This design was run with a modified .lib file in place of the original IHP SG13G2 PDK's. Gate delays, capacitances and power were changed (see the excerpt below), so these are not the results of the original IHP SG13G2. The PDK's .lef, .gds and wire RC files are unchanged.

`src/rtl/ksa_pipe.sv`:
```
// Pipelined Kogge-Stone adder/subtractor with a valid/ready stream interface.
// Latency: $clog2(WIDTH)+2 cycles (PG register, one register per prefix row, output register).
// Backpressure: one global enable; in_ready = ~out_valid | out_ready, all stages hold together.
//
// Ports:
//   clk, rst_n              clock, asynchronous active-low reset
//   in_valid/in_ready       operand beat handshake (a, b, cin, op)
//   op                      0: a + b + cin, 1: a - b (cin ignored)
//   out_valid/out_ready     result beat handshake (sum, cout, ovf, zero)
module ksa_pipe #(
    parameter int WIDTH = 16
) (
    input  logic             clk,
    input  logic             rst_n,
    input  logic             in_valid,
    output logic             in_ready,
    input  logic [WIDTH-1:0] a,
    input  logic [WIDTH-1:0] b,
    input  logic             cin,
    input  logic             op,
    output logic             out_valid,
    input  logic             out_ready,
    output logic [WIDTH-1:0] sum,
    output logic             cout,
    output logic             ovf,
    output logic             zero
);

    localparam int LEVELS = $clog2(WIDTH);

    logic en;

    // Stage 0 combinational inputs
    logic [WIDTH-1:0] b_eff;
    logic [WIDTH-1:0] p_in;
    logic             c0_in;

    // Group generate is carried through every row; group propagate is not
    // needed after the last row, so it stops one row early.
    logic [WIDTH-1:0] g_n [0:LEVELS];
    logic [WIDTH-1:0] g_q [0:LEVELS];
    logic [WIDTH-1:0] p_n [0:LEVELS-1];
    logic [WIDTH-1:0] p_q [0:LEVELS-1];

    // Side-band values travelling with each beat
    logic [WIDTH-1:0] po_q [0:LEVELS];
    logic [LEVELS:0]  v_q;
    logic [LEVELS:0]  c0_q;
    logic [LEVELS:0]  am_q;
    logic [LEVELS:0]  bm_q;

    // Output stage combinational results
    logic [WIDTH-1:0] carry;
    logic [WIDTH-1:0] sum_n;
    logic             cout_n;
    logic             ovf_n;
    logic             zero_n;

    assign en       = ~out_valid | out_ready;
    assign in_ready = en;

    always_comb begin
        b_eff = op ? ~b : b;
        c0_in = op | cin;
        p_in  = a ^ b_eff;

        // Carry-in is folded into bit 0 so the prefix tree needs no extra column.
        g_n[0]    = a & b_eff;
        g_n[0][0] = (a[0] & b_eff[0]) | (p_in[0] & c0_in);
        p_n[0]    = p_in;

        // Shifting the low operand up by the row span lines up (G,P)_{i-span}
        // with position i; vacated low positions get G=0 / P=1 so they pass through.
        // Spans wider than the word shift everything out and the row is a plain copy.
        for (int k = 1; k <= LEVELS; k++) begin
            g_n[k] = g_q[k-1] | (p_q[k-1] & (g_q[k-1] << (1 << (k-1))));
        end
        for (int k = 1; k < LEVELS; k++) begin
            p_n[k] = p_q[k-1] & ((p_q[k-1] << (1 << (k-1)))
                                 | ~({WIDTH{1'b1}} << (1 << (k-1))));
        end
    end

    always_comb begin
        carry  = {g_q[LEVELS][WIDTH-2:0], c0_q[LEVELS]};
        sum_n  = po_q[LEVELS] ^ carry;
        cout_n = g_q[LEVELS][WIDTH-1];
        ovf_n  = (am_q[LEVELS] == bm_q[LEVELS]) & (sum_n[WIDTH-1] != am_q[LEVELS]);
        zero_n = ~|sum_n;
    end

    always_ff @(posedge clk or negedge rst_n) begin
        if (!rst_n) begin
            v_q       <= '0;
            c0_q      <= '0;
            am_q      <= '0;
            bm_q      <= '0;
            for (int k = 0; k <= LEVELS; k++) begin
                g_q[k]  <= '0;
                po_q[k] <= '0;
            end
            for (int k = 0; k < LEVELS; k++) begin
                p_q[k] <= '0;
            end
            out_valid <= 1'b0;
            sum       <= '0;
            cout      <= 1'b0;
            ovf       <= 1'b0;
            zero      <= 1'b0;
        end else if (en) begin
            // en == in_ready here, so in_valid alone marks an accepted beat.
            v_q[0]  <= in_valid;
            c0_q[0] <= c0_in;
            am_q[0] <= a[WIDTH-1];
            bm_q[0] <= b_eff[WIDTH-1];
            po_q[0] <= p_in;
            for (int k = 0; k <= LEVELS; k++) begin
                g_q[k] <= g_n[k];
            end
            for (int k = 0; k < LEVELS; k++) begin
                p_q[k] <= p_n[k];
            end
            for (int k = 1; k <= LEVELS; k++) begin
                v_q[k]  <= v_q[k-1];
                c0_q[k] <= c0_q[k-1];
                am_q[k] <= am_q[k-1];
                bm_q[k] <= bm_q[k-1];
                po_q[k] <= po_q[k-1];
            end
            out_valid <= v_q[LEVELS];
            sum       <= sum_n;
            cout      <= cout_n;
            ovf       <= ovf_n;
            zero      <= zero_n;
        end
    end

endmodule

```
`config.mk`:
```
export PLATFORM = ihp-sg13g2
export DESIGN_NAME = ksa_pipe
export DESIGN_NICKNAME = d
export VERILOG_FILES = /design/src/rtl/ksa_pipe.sv
export SDC_FILE = /design/constraint.sdc
export NUM_CORES = 1
export LEC_CHECK = 0
export BUFFER_PORTS_ARGS = -buffer_cell sg13g2_buf_2
export CORE_UTILIZATION = 53
export CTS_BUF_LIST = sg13g2_buf_8
export CTS_CLUSTER_DIAMETER = 40
export CTS_CLUSTER_SIZE = 7
export DETAILED_ROUTE_END_ITERATION = 7
export LIB_FILES = /design/modified/sg13g2_stdcell_typ_1p20V_25C.lib
export PLACE_DENSITY = 0.81
export SKIP_LAST_GASP = 1
export SLEW_MARGIN = 20
export SYNTH_ARGS = -nofsm -noshare
export SYNTH_HDL_FRONTEND = slang
export SYNTH_SLANG_ARGS = --single-unit
```
`constraint.sdc`:
```
create_clock -name clk -period 0.8 [get_ports clk]
set_input_delay 0.04 -clock clk [delete_from_list [all_inputs] [get_ports clk]]
set_output_delay 0.04 -clock clk [all_outputs]
set_load 0.005 [all_outputs]
```
`ihp-sg13g2_excerpts/config.mk`:
```
# Excerpt of ihp-sg13g2/config.mk
# A value set with ?= is a default, which the design's own settings replace.
export DONT_USE_CELLS += \
sg13g2_lgcp_1 \
sg13g2_sighold \
sg13g2_slgcp_1 \
sg13g2_dfrbp_2
export CORE_MARGIN ?= 17.5
export PLACE_DENSITY ?= 0.65
export MIN_ROUTING_LAYER    ?= Metal2
export MAX_ROUTING_LAYER    ?= Metal5
```
`ihp-sg13g2_excerpts/tech.lef`:
```
# Excerpt of ihp-sg13g2/lef/sg13g2_tech.lef
LAYER Metal1
  TYPE ROUTING ;
  DIRECTION HORIZONTAL ;
  PITCH 0.42 ;
  WIDTH 0.16 ;
END Metal1
LAYER Metal2
  TYPE ROUTING ;
  DIRECTION VERTICAL ;
  PITCH 0.48 ;
  WIDTH 0.20 ;
END Metal2
LAYER Metal3
  TYPE ROUTING ;
  DIRECTION HORIZONTAL ;
  PITCH 0.42 ;
  WIDTH 0.20 ;
END Metal3
LAYER Metal4
  TYPE ROUTING ;
  DIRECTION VERTICAL ;
  PITCH 0.48 ;
  WIDTH 0.20 ;
END Metal4
LAYER Metal5
  TYPE ROUTING ;
  DIRECTION HORIZONTAL ;
  PITCH 0.42 ;
  WIDTH 0.20 ;
END Metal5
# Excerpt of ihp-sg13g2/lef/sg13g2_stdcell.lef
SITE CoreSite
  CLASS CORE ;
  SIZE 0.48 BY 3.78 ;
END CoreSite
```
`ihp-sg13g2_excerpts/setRC.tcl`:
```
# Excerpt of ihp-sg13g2/setRC.tcl
# kohm/um and pF/um, for estimates until the routed wires are extracted.
set_layer_rc -layer Metal2 -resistance 2.53519E-03 -capacitance 1.69121E-04
set_layer_rc -layer Metal3 -resistance 1.54329E-03 -capacitance 1.82832E-04
set_layer_rc -layer Metal4 -resistance 6.31424E-04 -capacitance 1.66454E-04
set_layer_rc -layer Metal5 -resistance 6.84051E-04 -capacitance 8.57431E-05
set_wire_rc -signal -resistance 2.07259E-03 -capacitance 1.73072E-04
set_wire_rc -clock -resistance 2.48603E-03 -capacitance 1.44812E-04
```
`ihp-sg13g2_excerpts/modified/cells.lib`:
```
/* modified .lib: these are not the original PDK's values */
/* Excerpt of the modified library that the flow read. Cells: for some kinds of gate, the type with
   the most instances after synthesis. It also covers part of the worst setup path after synthesis.
   Delay tables are given for some arcs of that path, cut to the rows and columns near its slews and
   loads. Further tables are examples, with their first few index points only. Everything else is
   left out. */
/* /design/modified/sg13g2_stdcell_typ_1p20V_25C.lib (modified) */
library (sg13g2_stdcell_typ_1p20V_25C) {
  delay_model : table_lookup;
  capacitive_load_unit (1,pf);
  leakage_power_unit : "1pW";
  time_unit : "1ns";
  voltage_unit : "1V";
  input_threshold_pct_fall : 50;
  input_threshold_pct_rise : 50;
  nom_voltage : 1.2;
  output_threshold_pct_fall : 50;
  output_threshold_pct_rise : 50;
  slew_lower_threshold_pct_fall : 20;
  slew_lower_threshold_pct_rise : 20;
  slew_upper_threshold_pct_fall : 80;
  slew_upper_threshold_pct_rise : 80;
  power_lut_template (POWER_7x7ds1) {
    variable_1 : input_transition_time;
    variable_2 : total_output_net_capacitance;
  }
  lu_table_template (TIMING_DELAY_7x7ds1) {
    variable_1 : input_net_transition;
    variable_2 : total_output_net_capacitance;
  }
  power_lut_template (passive_POWER_7x1ds1) {
    variable_1 : input_transition_time;
  }
  cell (sg13g2_a21oi_1) {
    area : 9.072;
    cell_leakage_power : 165.992;
    pin (Y) {
      direction : "output";
      function : "!((A1*A2)+B1)";
      timing () {
        related_pin : "A1";
        timing_sense : negative_unate;
        timing_type : combinational;
        cell_rise (TIMING_DELAY_7x7ds1) {
          index_1 ("0.0186, 0.0966");
          index_2 ("0.001, 0.0234");
          values ( \
            "0.0300225, 0.11437", \
            "0.0464946, 0.135144" \
          );
        }
      }
    }
    pin (A1) {
      direction : "input";
      capacitance : 0.00201933;
      rise_capacitance : 0.00200057;
      fall_capacitance : 0.00203809;
    }
    pin (A2) {
      direction : "input";
      capacitance : 0.00204316;
      rise_capacitance : 0.0020742;
      fall_capacitance : 0.00201212;
    }
    pin (B1) {
      direction : "input";
      capacitance : 0.00192845;
      rise_capacitance : 0.0019757;
      fall_capacitance : 0.00188122;
    }
  }
  cell (sg13g2_and2_1) {
    area : 9.072;
    cell_leakage_power : 379.804;
    pin (X) {
      direction : "output";
      function : "(A*B)";
      timing () {
        related_pin : "A";
        timing_sense : positive_unate;
        timing_type : combinational;
        cell_rise (TIMING_DELAY_7x7ds1) {
          index_1 ("0.0186, 0.0966, 0.174");
          index_2 ("0.001, 0.0234, 0.039");
          values ( \
            "0.0358006, 0.0729443, 0.0965439", \
            "0.0531831, 0.0908523, 0.114411", \
            "0.0645899, 0.102705, 0.126386" \
          );
        }
      }
    }
    pin (A) {
      direction : "input";
      capacitance : 0.00261884;
      rise_capacitance : 0.0026207;
      fall_capacitance : 0.00261696;
    }
    pin (B) {
      direction : "input";
      capacitance : 0.0026122;
      rise_capacitance : 0.00266718;
      fall_capacitance : 0.00255722;
    }
  }
  cell (sg13g2_buf_1) {
    area : 7.2576;
    cell_leakage_power : 155.547;
    pin (X) {
      direction : "output";
      function : "A";
      timing () {
        related_pin : "A";
        timing_sense : positive_unate;
        timing_type : combinational;
        cell_rise (TIMING_DELAY_7x7ds1) {
          index_1 ("0.0186, 0.0966, 0.174");
          index_2 ("0.001, 0.0234, 0.039");
          values ( \
            "0.0352876, 0.0818736, 0.112813", \
            "0.0589118, 0.105952, 0.136941", \
            "0.0736895, 0.121253, 0.152184" \
          );
        }
      }
    }
    pin (A) {
      direction : "input";
      capacitance : 0.00158437;
      rise_capacitance : 0.00160491;
      fall_capacitance : 0.00156383;
    }
  }
  cell (sg13g2_dfrbpq_1) {
    area : 48.9888;
    cell_leakage_power : 643.25;
    pin (Q) {
      direction : "output";
      function : "IQ";
      timing () {
        related_pin : "CLK";
        timing_sense : non_unate;
        timing_type : rising_edge;
        cell_rise (TIMING_DELAY_7x7ds1) {
          index_1 ("0.0186, 0.0966");
          index_2 ("0.001, 0.0234");
          values ( \
            "0.140681, 0.1994", \
            "0.174495, 0.233732" \
          );
        }
      }
    }
    pin (CLK) {
      direction : "input";
      capacitance : 0.00268659;
      rise_capacitance : 0.00288027;
      fall_capacitance : 0.00246063;
      internal_power () {
        rise_power (passive_POWER_7x1ds1) {
          index_1 ("0.0186, 0.0966");
          values ( \
            "0.013698, 0.013219" \
          );
        }
      }
    }
    pin (D) {
      direction : "input";
      capacitance : 0.00137703;
      rise_capacitance : 0.00136724;
      fall_capacitance : 0.00138683;
    }
    pin (RESET_B) {
      direction : "input";
      capacitance : 0.00493406;
      rise_capacitance : 0.00494369;
      fall_capacitance : 0.00492603;
    }
    ff (IQ,IQN) {
      clear : "RESET_B'";
      clocked_on : "CLK";
      next_state : "D";
    }
  }
  cell (sg13g2_inv_1) {
    area : 5.4432;
    cell_leakage_power : 166.328;
    pin (Y) {
      direction : "output";
      function : "!(A)";
      timing () {
        related_pin : "A";
        timing_sense : negative_unate;
        timing_type : combinational;
        cell_rise (TIMING_DELAY_7x7ds1) {
          index_1 ("0.0186, 0.0966, 0.174");
          index_2 ("0.001, 0.0234, 0.039");
          values ( \
            "0.0131614, 0.054334, 0.0820077", \
            "0.0254934, 0.0815226, 0.110299", \
            "0.031654, 0.103059, 0.135192" \
          );
        }
      }
    }
    pin (A) {
      direction : "input";
      capacitance : 0.00275275;
      rise_capacitance : 0.00280243;
      fall_capacitance : 0.00270308;
    }
  }
  cell (sg13g2_mux2_1) {
    area : 18.144;
    cell_leakage_power : 485.288;
    pin (X) {
      direction : "output";
      function : "(!S*A0)+(S*A1)";
      timing () {
        related_pin : "A1";
        timing_sense : positive_unate;
        timing_type : combinational;
        cell_rise (TIMING_DELAY_7x7ds1) {
          index_1 ("0.0186, 0.0966");
          index_2 ("0.001, 0.0234, 0.039");
          values ( \
            "0.0695386, 0.138351, 0.179372", \
            "0.100467, 0.170818, 0.211985" \
          );
        }
      }
      internal_power () {
        related_pin : "S";
        rise_power (POWER_7x7ds1) {
          index_1 ("0.0186, 0.0966");
          index_2 ("0.001, 0.0234, 0.039");
          values ( \
            "0.0169736, 0.0176853, 0.0177367", \
            "0.0168028, 0.0174784, 0.0175876" \
          );
        }
      }
    }
    pin (A0) {
      direction : "input";
      capacitance : 0.0025303;
      rise_capacitance : 0.00256894;
      fall_capacitance : 0.00249165;
    }
    pin (A1) {
      direction : "input";
      capacitance : 0.002625;
      rise_capacitance : 0.00266348;
      fall_capacitance : 0.00258651;
    }
    pin (S) {
      direction : "input";
      capacitance : 0.00459578;
      rise_capacitance : 0.0046379;
      fall_capacitance : 0.00455367;
    }
  }
  cell (sg13g2_nand2_1) {
    area : 7.2576;
    cell_leakage_power : 122.681;
    pin (Y) {
      direction : "output";
      function : "!(A*B)";
    }
    pin (A) {
      direction : "input";
      capacitance : 0.00242418;
      rise_capacitance : 0.00245922;
      fall_capacitance : 0.00238914;
    }
    pin (B) {
      direction : "input";
      capacitance : 0.00250162;
      rise_capacitance : 0.00260067;
      fall_capacitance : 0.00240257;
    }
  }
  cell (sg13g2_nand4_1) {
    area : 10.8864;
    pin (Y) {
      direction : "output";
      function : "!(A*B*C*D)";
      timing () {
        related_pin : "D";
        timing_sense : negative_unate;
        timing_type : combinational;
        cell_fall (TIMING_DELAY_7x7ds1) {
          index_1 ("0.0966, 0.174, 0.3294");
          index_2 ("0.001, 0.0234, 0.039");
          values ( \
            "0.107706, 0.287085, 0.408766", \
            "0.125235, 0.310302, 0.432515", \
            "0.150965, 0.350475, 0.475761" \
          );
        }
      }
    }
    pin (A) {
      direction : "input";
      capacitance : 0.00241167;
      rise_capacitance : 0.00243807;
      fall_capacitance : 0.00238525;
    }
    pin (B) {
      direction : "input";
      capacitance : 0.00252869;
      rise_capacitance : 0.00260986;
      fall_capacitance : 0.0024475;
    }
    pin (C) {
      direction : "input";
      capacitance : 0.00254442;
      rise_capacitance : 0.00263627;
      fall_capacitance : 0.00245256;
    }
    pin (D) {
      direction : "input";
      capacitance : 0.00251945;
      rise_capacitance : 0.00262187;
      fall_capacitance : 0.00241703;
    }
  }
  cell (sg13g2_nor2_1) {
    area : 7.2576;
    cell_leakage_power : 184.09;
    pin (Y) {
      direction : "output";
      function : "!(A+B)";
    }
    pin (A) {
      direction : "input";
      capacitance : 0.00240214;
      rise_capacitance : 0.00237962;
      fall_capacitance : 0.00242465;
    }
    pin (B) {
      direction : "input";
      capacitance : 0.00230606;
      rise_capacitance : 0.00236429;
      fall_capacitance : 0.00224782;
    }
  }
  cell (sg13g2_nor4_2) {
    area : 21.7728;
    pin (Y) {
      direction : "output";
      function : "!(A+B+C+D)";
      timing () {
        related_pin : "A";
        timing_sense : negative_unate;
        timing_type : combinational;
        cell_rise (TIMING_DELAY_7x7ds1) {
          index_1 ("0.0186, 0.0966, 0.174");
          index_2 ("0.001, 0.0468, 0.078");
          values ( \
            "0.0722826, 0.250974, 0.370821", \
            "0.088829, 0.267878, 0.388155", \
            "0.0996541, 0.280575, 0.400989" \
          );
        }
      }
    }
    pin (A) {
      direction : "input";
      capacitance : 0.00454952;
      rise_capacitance : 0.00449696;
      fall_capacitance : 0.00460207;
    }
    pin (B) {
      direction : "input";
      capacitance : 0.00451656;
      rise_capacitance : 0.00450285;
      fall_capacitance : 0.00453026;
    }
    pin (C) {
      direction : "input";
      capacitance : 0.00448093;
      rise_capacitance : 0.00450312;
      fall_capacitance : 0.00445874;
    }
    pin (D) {
      direction : "input";
      capacitance : 0.00437184;
      rise_capacitance : 0.00451776;
      fall_capacitance : 0.00422592;
    }
  }
  cell (sg13g2_o21ai_1) {
    area : 9.072;
    cell_leakage_power : 186.161;
    pin (Y) {
      direction : "output";
      function : "!((A1+A2)*B1)";
      timing () {
        related_pin : "A1";
        timing_sense : negative_unate;
        timing_type : combinational;
        cell_rise (TIMING_DELAY_7x7ds1) {
          index_1 ("0.0186, 0.0966, 0.174");
          index_2 ("0.001, 0.0234");
          values ( \
            "0.0461206, 0.154303", \
            "0.0657903, 0.176662", \
            "0.07858, 0.195798" \
          );
        }
      }
      internal_power () {
        related_pin : "B1";
        rise_power (POWER_7x7ds1) {
          index_1 ("0.0186, 0.0966");
          index_2 ("0.001, 0.0234");
          values ( \
            "0.00200232, 0.00260952", \
            "0.00182099, 0.00233046" \
          );
        }
      }
    }
    pin (A1) {
      direction : "input";
      capacitance : 0.00252866;
      rise_capacitance : 0.00259813;
      fall_capacitance : 0.00245919;
    }
    pin (A2) {
      direction : "input";
      capacitance : 0.00250545;
      rise_capacitance : 0.00264566;
      fall_capacitance : 0.00236525;
    }
    pin (B1) {
      direction : "input";
      capacitance : 0.00240722;
      rise_capacitance : 0.00247472;
      fall_capacitance : 0.00233973;
    }
  }
  cell (sg13g2_xnor2_1) {
    area : 14.5152;
    cell_leakage_power : 403.168;
    pin (Y) {
      direction : "output";
      function : "!(A^B)";
      timing () {
        related_pin : "A";
        timing_sense : non_unate;
        timing_type : combinational;
        cell_rise (TIMING_DELAY_7x7ds1) {
          index_1 ("0.0186, 0.0966");
          index_2 ("0.001, 0.0234");
          values ( \
            "0.0522203, 0.178958", \
            "0.0786603, 0.20984" \
          );
        }
      }
    }
    pin (A) {
      direction : "input";
      capacitance : 0.00545314;
      rise_capacitance : 0.00548533;
      fall_capacitance : 0.00542094;
    }
    pin (B) {
      direction : "input";
      capacitance : 0.00493566;
      rise_capacitance : 0.00495632;
      fall_capacitance : 0.004915;
    }
  }
}
```
# results with the modified .lib
### Yosys cells after proc, flatten, opt, wreduce, memory -nomap -nowiden

Index checks and enable logic that the tools add are counted.

* register bits: 248
* bits of input ports: 38
* output and inout bits: 21
* logic and storage cells: 49

* equal/unequal tests: 2
* muxes and demuxes: 1
* bitwise logic cells: 22
* reduce and logical (&&, ||, !) cells: 2

Operator list (number)
* bitwise AND 16 bit: 8
* OR 16 bit: 4
* bitwise XOR 16 bit: 2
* 2-to-1 mux 16 bit: 1
* inverter 16 bit: 1
* OR reduction 16 bit: 1
* bitwise AND 1 bit: 3
* OR 1 bit: 3
* equality test 1 bit: 1
* zero test 1 bit: 1
* != test 1 bit: 1
* inverter 1 bit: 1

### Depth between registers and ports, before layout

* depth after elaboration: 5
* mapped depth: 7
* gate-level depth less buffers: 4

### Worst setup path after synthesis

No wires, ideal clock.

* kind: reg2reg
* start point: register po_q[15] (netlist bit)
* end point: register zero
* library setup time: 0.106 ns
* arrival time: 0.581 ns
* required time: 0.694 ns
* path slack: 0.113 ns
* cell stages (with the launch flop): 5
* path buffers: 0
* path through: dfrbpq_1 xnor2_1 nand4_1 nor4_2 mux2_1

* word-level cells in the longest chain between the ends: 3

RTL lines
* start, declared: line 46 `logic [WIDTH-1:0] po_q [0:LEVELS];`
* start signal, assigned by index: line 128 `po_q[k] <= po_q[k-1];`
* bitwise XOR 16 bit: line 86 `sum_n = po_q[LEVELS] ^ carry;`
* OR reduction 16 bit: line 89 `zero_n = ~|sum_n;`
* zero test 1 bit: line 89
* end signal, assigned: line 134 `zero <= zero_n;`
* end, declared: line 26 `output logic zero`

Every way passes these cells.
A chain may end at the register's enable or synchronous reset.

### Worst setup path after layout

* start point: register out_valid
* end point: register g_q, in the netlist carry[10]

* word-level cells in the longest chain between the ends: 2

RTL lines
* start, declared: line 21 `output logic out_valid,`
* start signal, assigned: line 130 `out_valid <= v_q[LEVELS];`
* inverter 1 bit: line 59 `assign en = ~out_valid | out_ready;`
* OR 1 bit: line 59
* end signal, assigned by index: line 118 `g_q[k] <= g_n[k];`
* end, declared: line 41 `logic [WIDTH-1:0] g_q [0:LEVELS];`

Every way passes these cells.

### The excerpt's cells in the synthesized netlist

Instances and area
* dfrbpq_1: number 234, area of all instances 11463.4 um^2
* o21ai_1: number 105, area of all instances 952.6 um^2
* mux2_1: number 95, area of all instances 1723.7 um^2
* a21oi_1: number 84, area of all instances 762.0 um^2
* nand2_1: number 54, area of all instances 391.9 um^2
* inv_1: number 52, area of all instances 283.0 um^2
* nor2_1: number 33, area of all instances 239.5 um^2
* xnor2_1: number 32, area of all instances 464.5 um^2
* buf_1: number 31, area of all instances 225.0 um^2
* nand4_1: number 4, area of all instances 43.5 um^2
* nor4_2: number 1, area of all instances 21.8 um^2
* and2_1: number 1, area of all instances 9.1 um^2
* other types (11): number 96, area of all instances 1026.9 um^2
* all cells: number 822, area of all instances 17606.9 um^2

### Worst setup path after synthesis, arc by arc

No wires, ideal clock.

* kind: reg2reg
* clock arrival at the launching flip-flop: 0.0000 ns

Arcs
* dfrbpq_1: timing arc CLK -> Q, transitions rise -> rise, input slew 0.0000 ns, load 0.0080 pF, arc delay 0.1510 ns, output arrival 0.1510 ns
* xnor2_1: timing arc A -> Y, transitions rise -> rise, input slew 0.0398 ns, load 0.0097 pF, arc delay 0.1092 ns, output arrival 0.2602 ns
* nand4_1: timing arc D -> Y, transitions rise -> fall, input slew 0.1070 ns, load 0.0046 pF, arc delay 0.1390 ns, output arrival 0.3992 ns
* nor4_2: timing arc A -> Y, transitions fall -> rise, input slew 0.0937 ns, load 0.0027 pF, arc delay 0.0947 ns, output arrival 0.4940 ns
* mux2_1: timing arc A1 -> X, transitions rise -> rise, input slew 0.0599 ns, load 0.0014 pF, arc delay 0.0871 ns, output arrival 0.5810 ns

* arrival time: 0.5810 ns
* required time: 0.6942 ns
* path slack: 0.1132 ns

# results with the modified .lib
==> flow_summary.yaml <==
setup_path:
  crit_arrival_ps: 840
  crit_path_end_kind: "register"
  crit_type: "register to register"
  startpoint_type: "register"
  r2r_slack_ps: 20
  r2r_start: "out_valid"
  reg2reg_to: "carry[10]"
  path_cells: "nor2b_2 > buf_1 > buf_2 > buf_1 > nand2_1 > o21ai_1"
  max_stage_delay_ps: 160
  critPathBufInv: 3
  cp_slowest_cell: "dfrbpq_1"
  crit_required_ps: 860
  cp_max_fo: 7
  cpLargestDelayFamily: "buffers and inverters"
  crit_top_cell: "buf_1"
  reg2reg_depth: 6
route:
  vias: 6552
  viasPerCell: 6.181
  final_antenna_net_count: 0
  wl_metal4_microns: 628
  wl_metal3_microns: 12600
  route.detailed.drc: 0
  drt_first_pass_iters: 4
  avgRoutedWirePerCell_microns: 27.06
  drtIter0Drc: 311
  wl_metal2_microns: 15460
  wirelength_microns: 28690
placement:
  io_buffers: 58
  dp_cells: 965
  place_congestion: 0.5283
  hpwl_microns: 21400
cells_and_area:
  final_cell_count_no_fill: 1060
  antenna_cells: 0
  n_fill_cell: 1464
  postLayoutCoreUtil: 0.6353
  fin_nets: 1082
  area_delta_synth_final_pct: 16.61
  drive_gt1_frac: 0.1708
die:
  rows: 47
  tap_cells: 0
  core-area_sq_um: 32320
  fp.dieW_microns: 217.3
  start_util: 0.5448
  boundaryPins: 59
  chipHeight_microns: 217.3
  dieArea_sq_um: 47200
synth:
  synth_common_cells: "dfrbpq_1 (234), o21ai_1 (105), mux2_1 (95)"
  synth_comb_area_leader: "multiplexers"
  synth_area_leaders: "dfrbpq_1 (65%), mux2_1 (9.8%), o21ai_1 (5.4%)"
  syn_inst: 822
  ys.flop_type: "dfrbpq_1"
  syn_area_sq_um: 17610
  yosysMostFrequentCell: "dfrbpq_1"
  syn_avg_cell_area_sq_um: 21.42
  ys_seq_area_frac: 0.6511
  ys_warn_count: 1
  synthSimpleGateAreaFrac: 0.06688
  synth_xor_area_frac: 0.03957
  yosysTopAreaCellShare: 0.6511
  synth_compound_area_frac: 0.09872
  synth_seq_cells: 234
  yosysUniqueCellTypes: 23
  syn_nets: 860
  yosysTopAreaCell: "dfrbpq_1"
  synth.area.mux_share: 0.09903
timing:
  worst_pin_slew_ps: 187.4
  setup_tns_ps: 0
  drv_fanout: 0
  finalHoldViolCount: 0
  min_period_ps: 781.4
  rsz0062_at_grt: "true"
  skew_ps: 5.130
  fin_hold_ws_ps: 9.206
  slew_violations: 0
  setup-violations-final: 0
  slew_headroom: 0.9253
  fmax_mhz: 1280
  fin_crit_sh: 0.9768
hold_path:
  hp-class: "primary input to register"
  min_path_cells: 3
  whs_endpoint: "g_q[76]"
  hp-start: "a[12]"
global_route:
  antenna_found_initial: 0
  grt_pass1_vias: 6761
  track_usage: 0.08016
  grt_overflow: 0
  grt_pass1_wl_microns: 45420
  grt_max_degree: 9
clock_network:
  cts_tree: "built"
  htree_levels: 3
  cts_buffer_depth: 3
  clockRootBuffer: "buf_8"
  cts_sinks: 234
  clk_latency_ps: 170
  path_clk_slew_ps: 20
  cts_buffers: 47
power_and_ir_drop:
  ir_drop_mv: 44.21
  power.density_nw_per_um2: 2521
  p_leak_nw: 1334
  total_power_w: 0.05176
status:
  status: "completed"
flow_run:
  drv_cap: 0
## repair_timing
action	in CTS	in global routing
resized for setup	10	38
endpoints found under the setup margin	77	91
setup buffers	3	19
hold endpoints to repair	10	0
pin swaps	3	14
hold buffers	10	0
cloned	0	0
## worst reg2reg max path, stage delays in order (launching register included)
cell      delay (ps)
dfrbpq_1         160
nor2b_2          110
buf_1            100
buf_2            100
buf_1             90
nand2_1           80
o21ai_1           40
## state kept, by name, indices dropped and copies added (netlist names)
| signal | cells |
|---|---|
| cout_n | 1 |
| zero | 1 |
| sum | 16 |
| g_q | 64 |
| bm_q | 5 |
| v_q | 5 |
| c0_q | 5 |
| ovf | 1 |
| out_valid | 1 |
| carry | 15 |
| p_q | 52 |
| po_q | 62 |
| am_q | 5 |
| cout | 1 |
## stage by stage
step,cell area [sq um],setup slack [ps]
2_1_floorplan,17610,113.2
3_3_place_gp,18690,4.365
3_5_place_dp,18710,-116.1
4_1_cts,20200,-17.08
5_1_grt,20530,-62.75
6_report,20530,18.56
## power breakdown
part | internal [W] | switching, W
Clock | 0.00829 | 0.00284
Combinational | 0.00717 | 0.00299
Sequential | 0.0282 | 0.00223
## how the worst max path moves through the flow
| stage | startpoint | cells past startpoint | end |
|---|---|---|---|
| 2_1_floorplan | po_q[15] | 4 | zero |
| 3_3_place_gp | po_q[1] | 5 | zero |
| 3_5_place_dp | out_valid | 9 | p_q[49] |
| 4_1_cts | out_valid | 4 | po_q[58] |
| 5_1_grt | out_valid | 6 | carry[10] |
| 6_report | out_valid | 6 | carry[10] |
## layout by cell type, fill, tap and decap left out
master / instances
buf_16: 1
and2_1: 1
nand2_1: 54
nor2_1: 33
a21o_1: 1
buf_1: 108
a22oi_1: 1
a21oi_1: 84
nor3_1: 1
nor2b_2: 1
mux2_1: 95
dfrbpq_2: 7
inv_2: 6
xor2_1: 16
o21ai_1: 105
buf_4: 2
buf_2: 99
nor4_2: 1
nor2b_1: 1
dfrbpq_1: 227
buf_8: 58
inv_1: 57
nand2b_1: 1
nand3_1: 48
nand4_1: 4
mux2_2: 1
dlygate4sd3_1: 10
xnor2_1: 32
inv_4: 5
## logic make-up after synthesis
logic type	count (synthesis)
muxes	96
AOI/OAI and AO/OA	191
DFF	234
buffers and inverters	108
xor gates and xnor gates	48
and+or+nand+nor	145
## per-layer routing
layer   global-route usage  vias up  share of wire
Metal5                   0        -        0.00014
Metal4           0.0007442        2          0.022
Metal3              0.1287      110           0.44
Metal2              0.1988     2984           0.54
Metal1                   -     3456              -
## cell type report
cell class	instances	area [sq um]	area share
Clock inverter	16	119.8	0.005832
Inverter	52	288.5	0.01405
Clock buffer	49	1156	0.05629
Timing Repair Buffer	229	2132	0.1038
Multi-Input combinational cell	480	5360	0.2610
Sequential cell	234	11480	0.5589
Power figures use the tool's default switching activity.
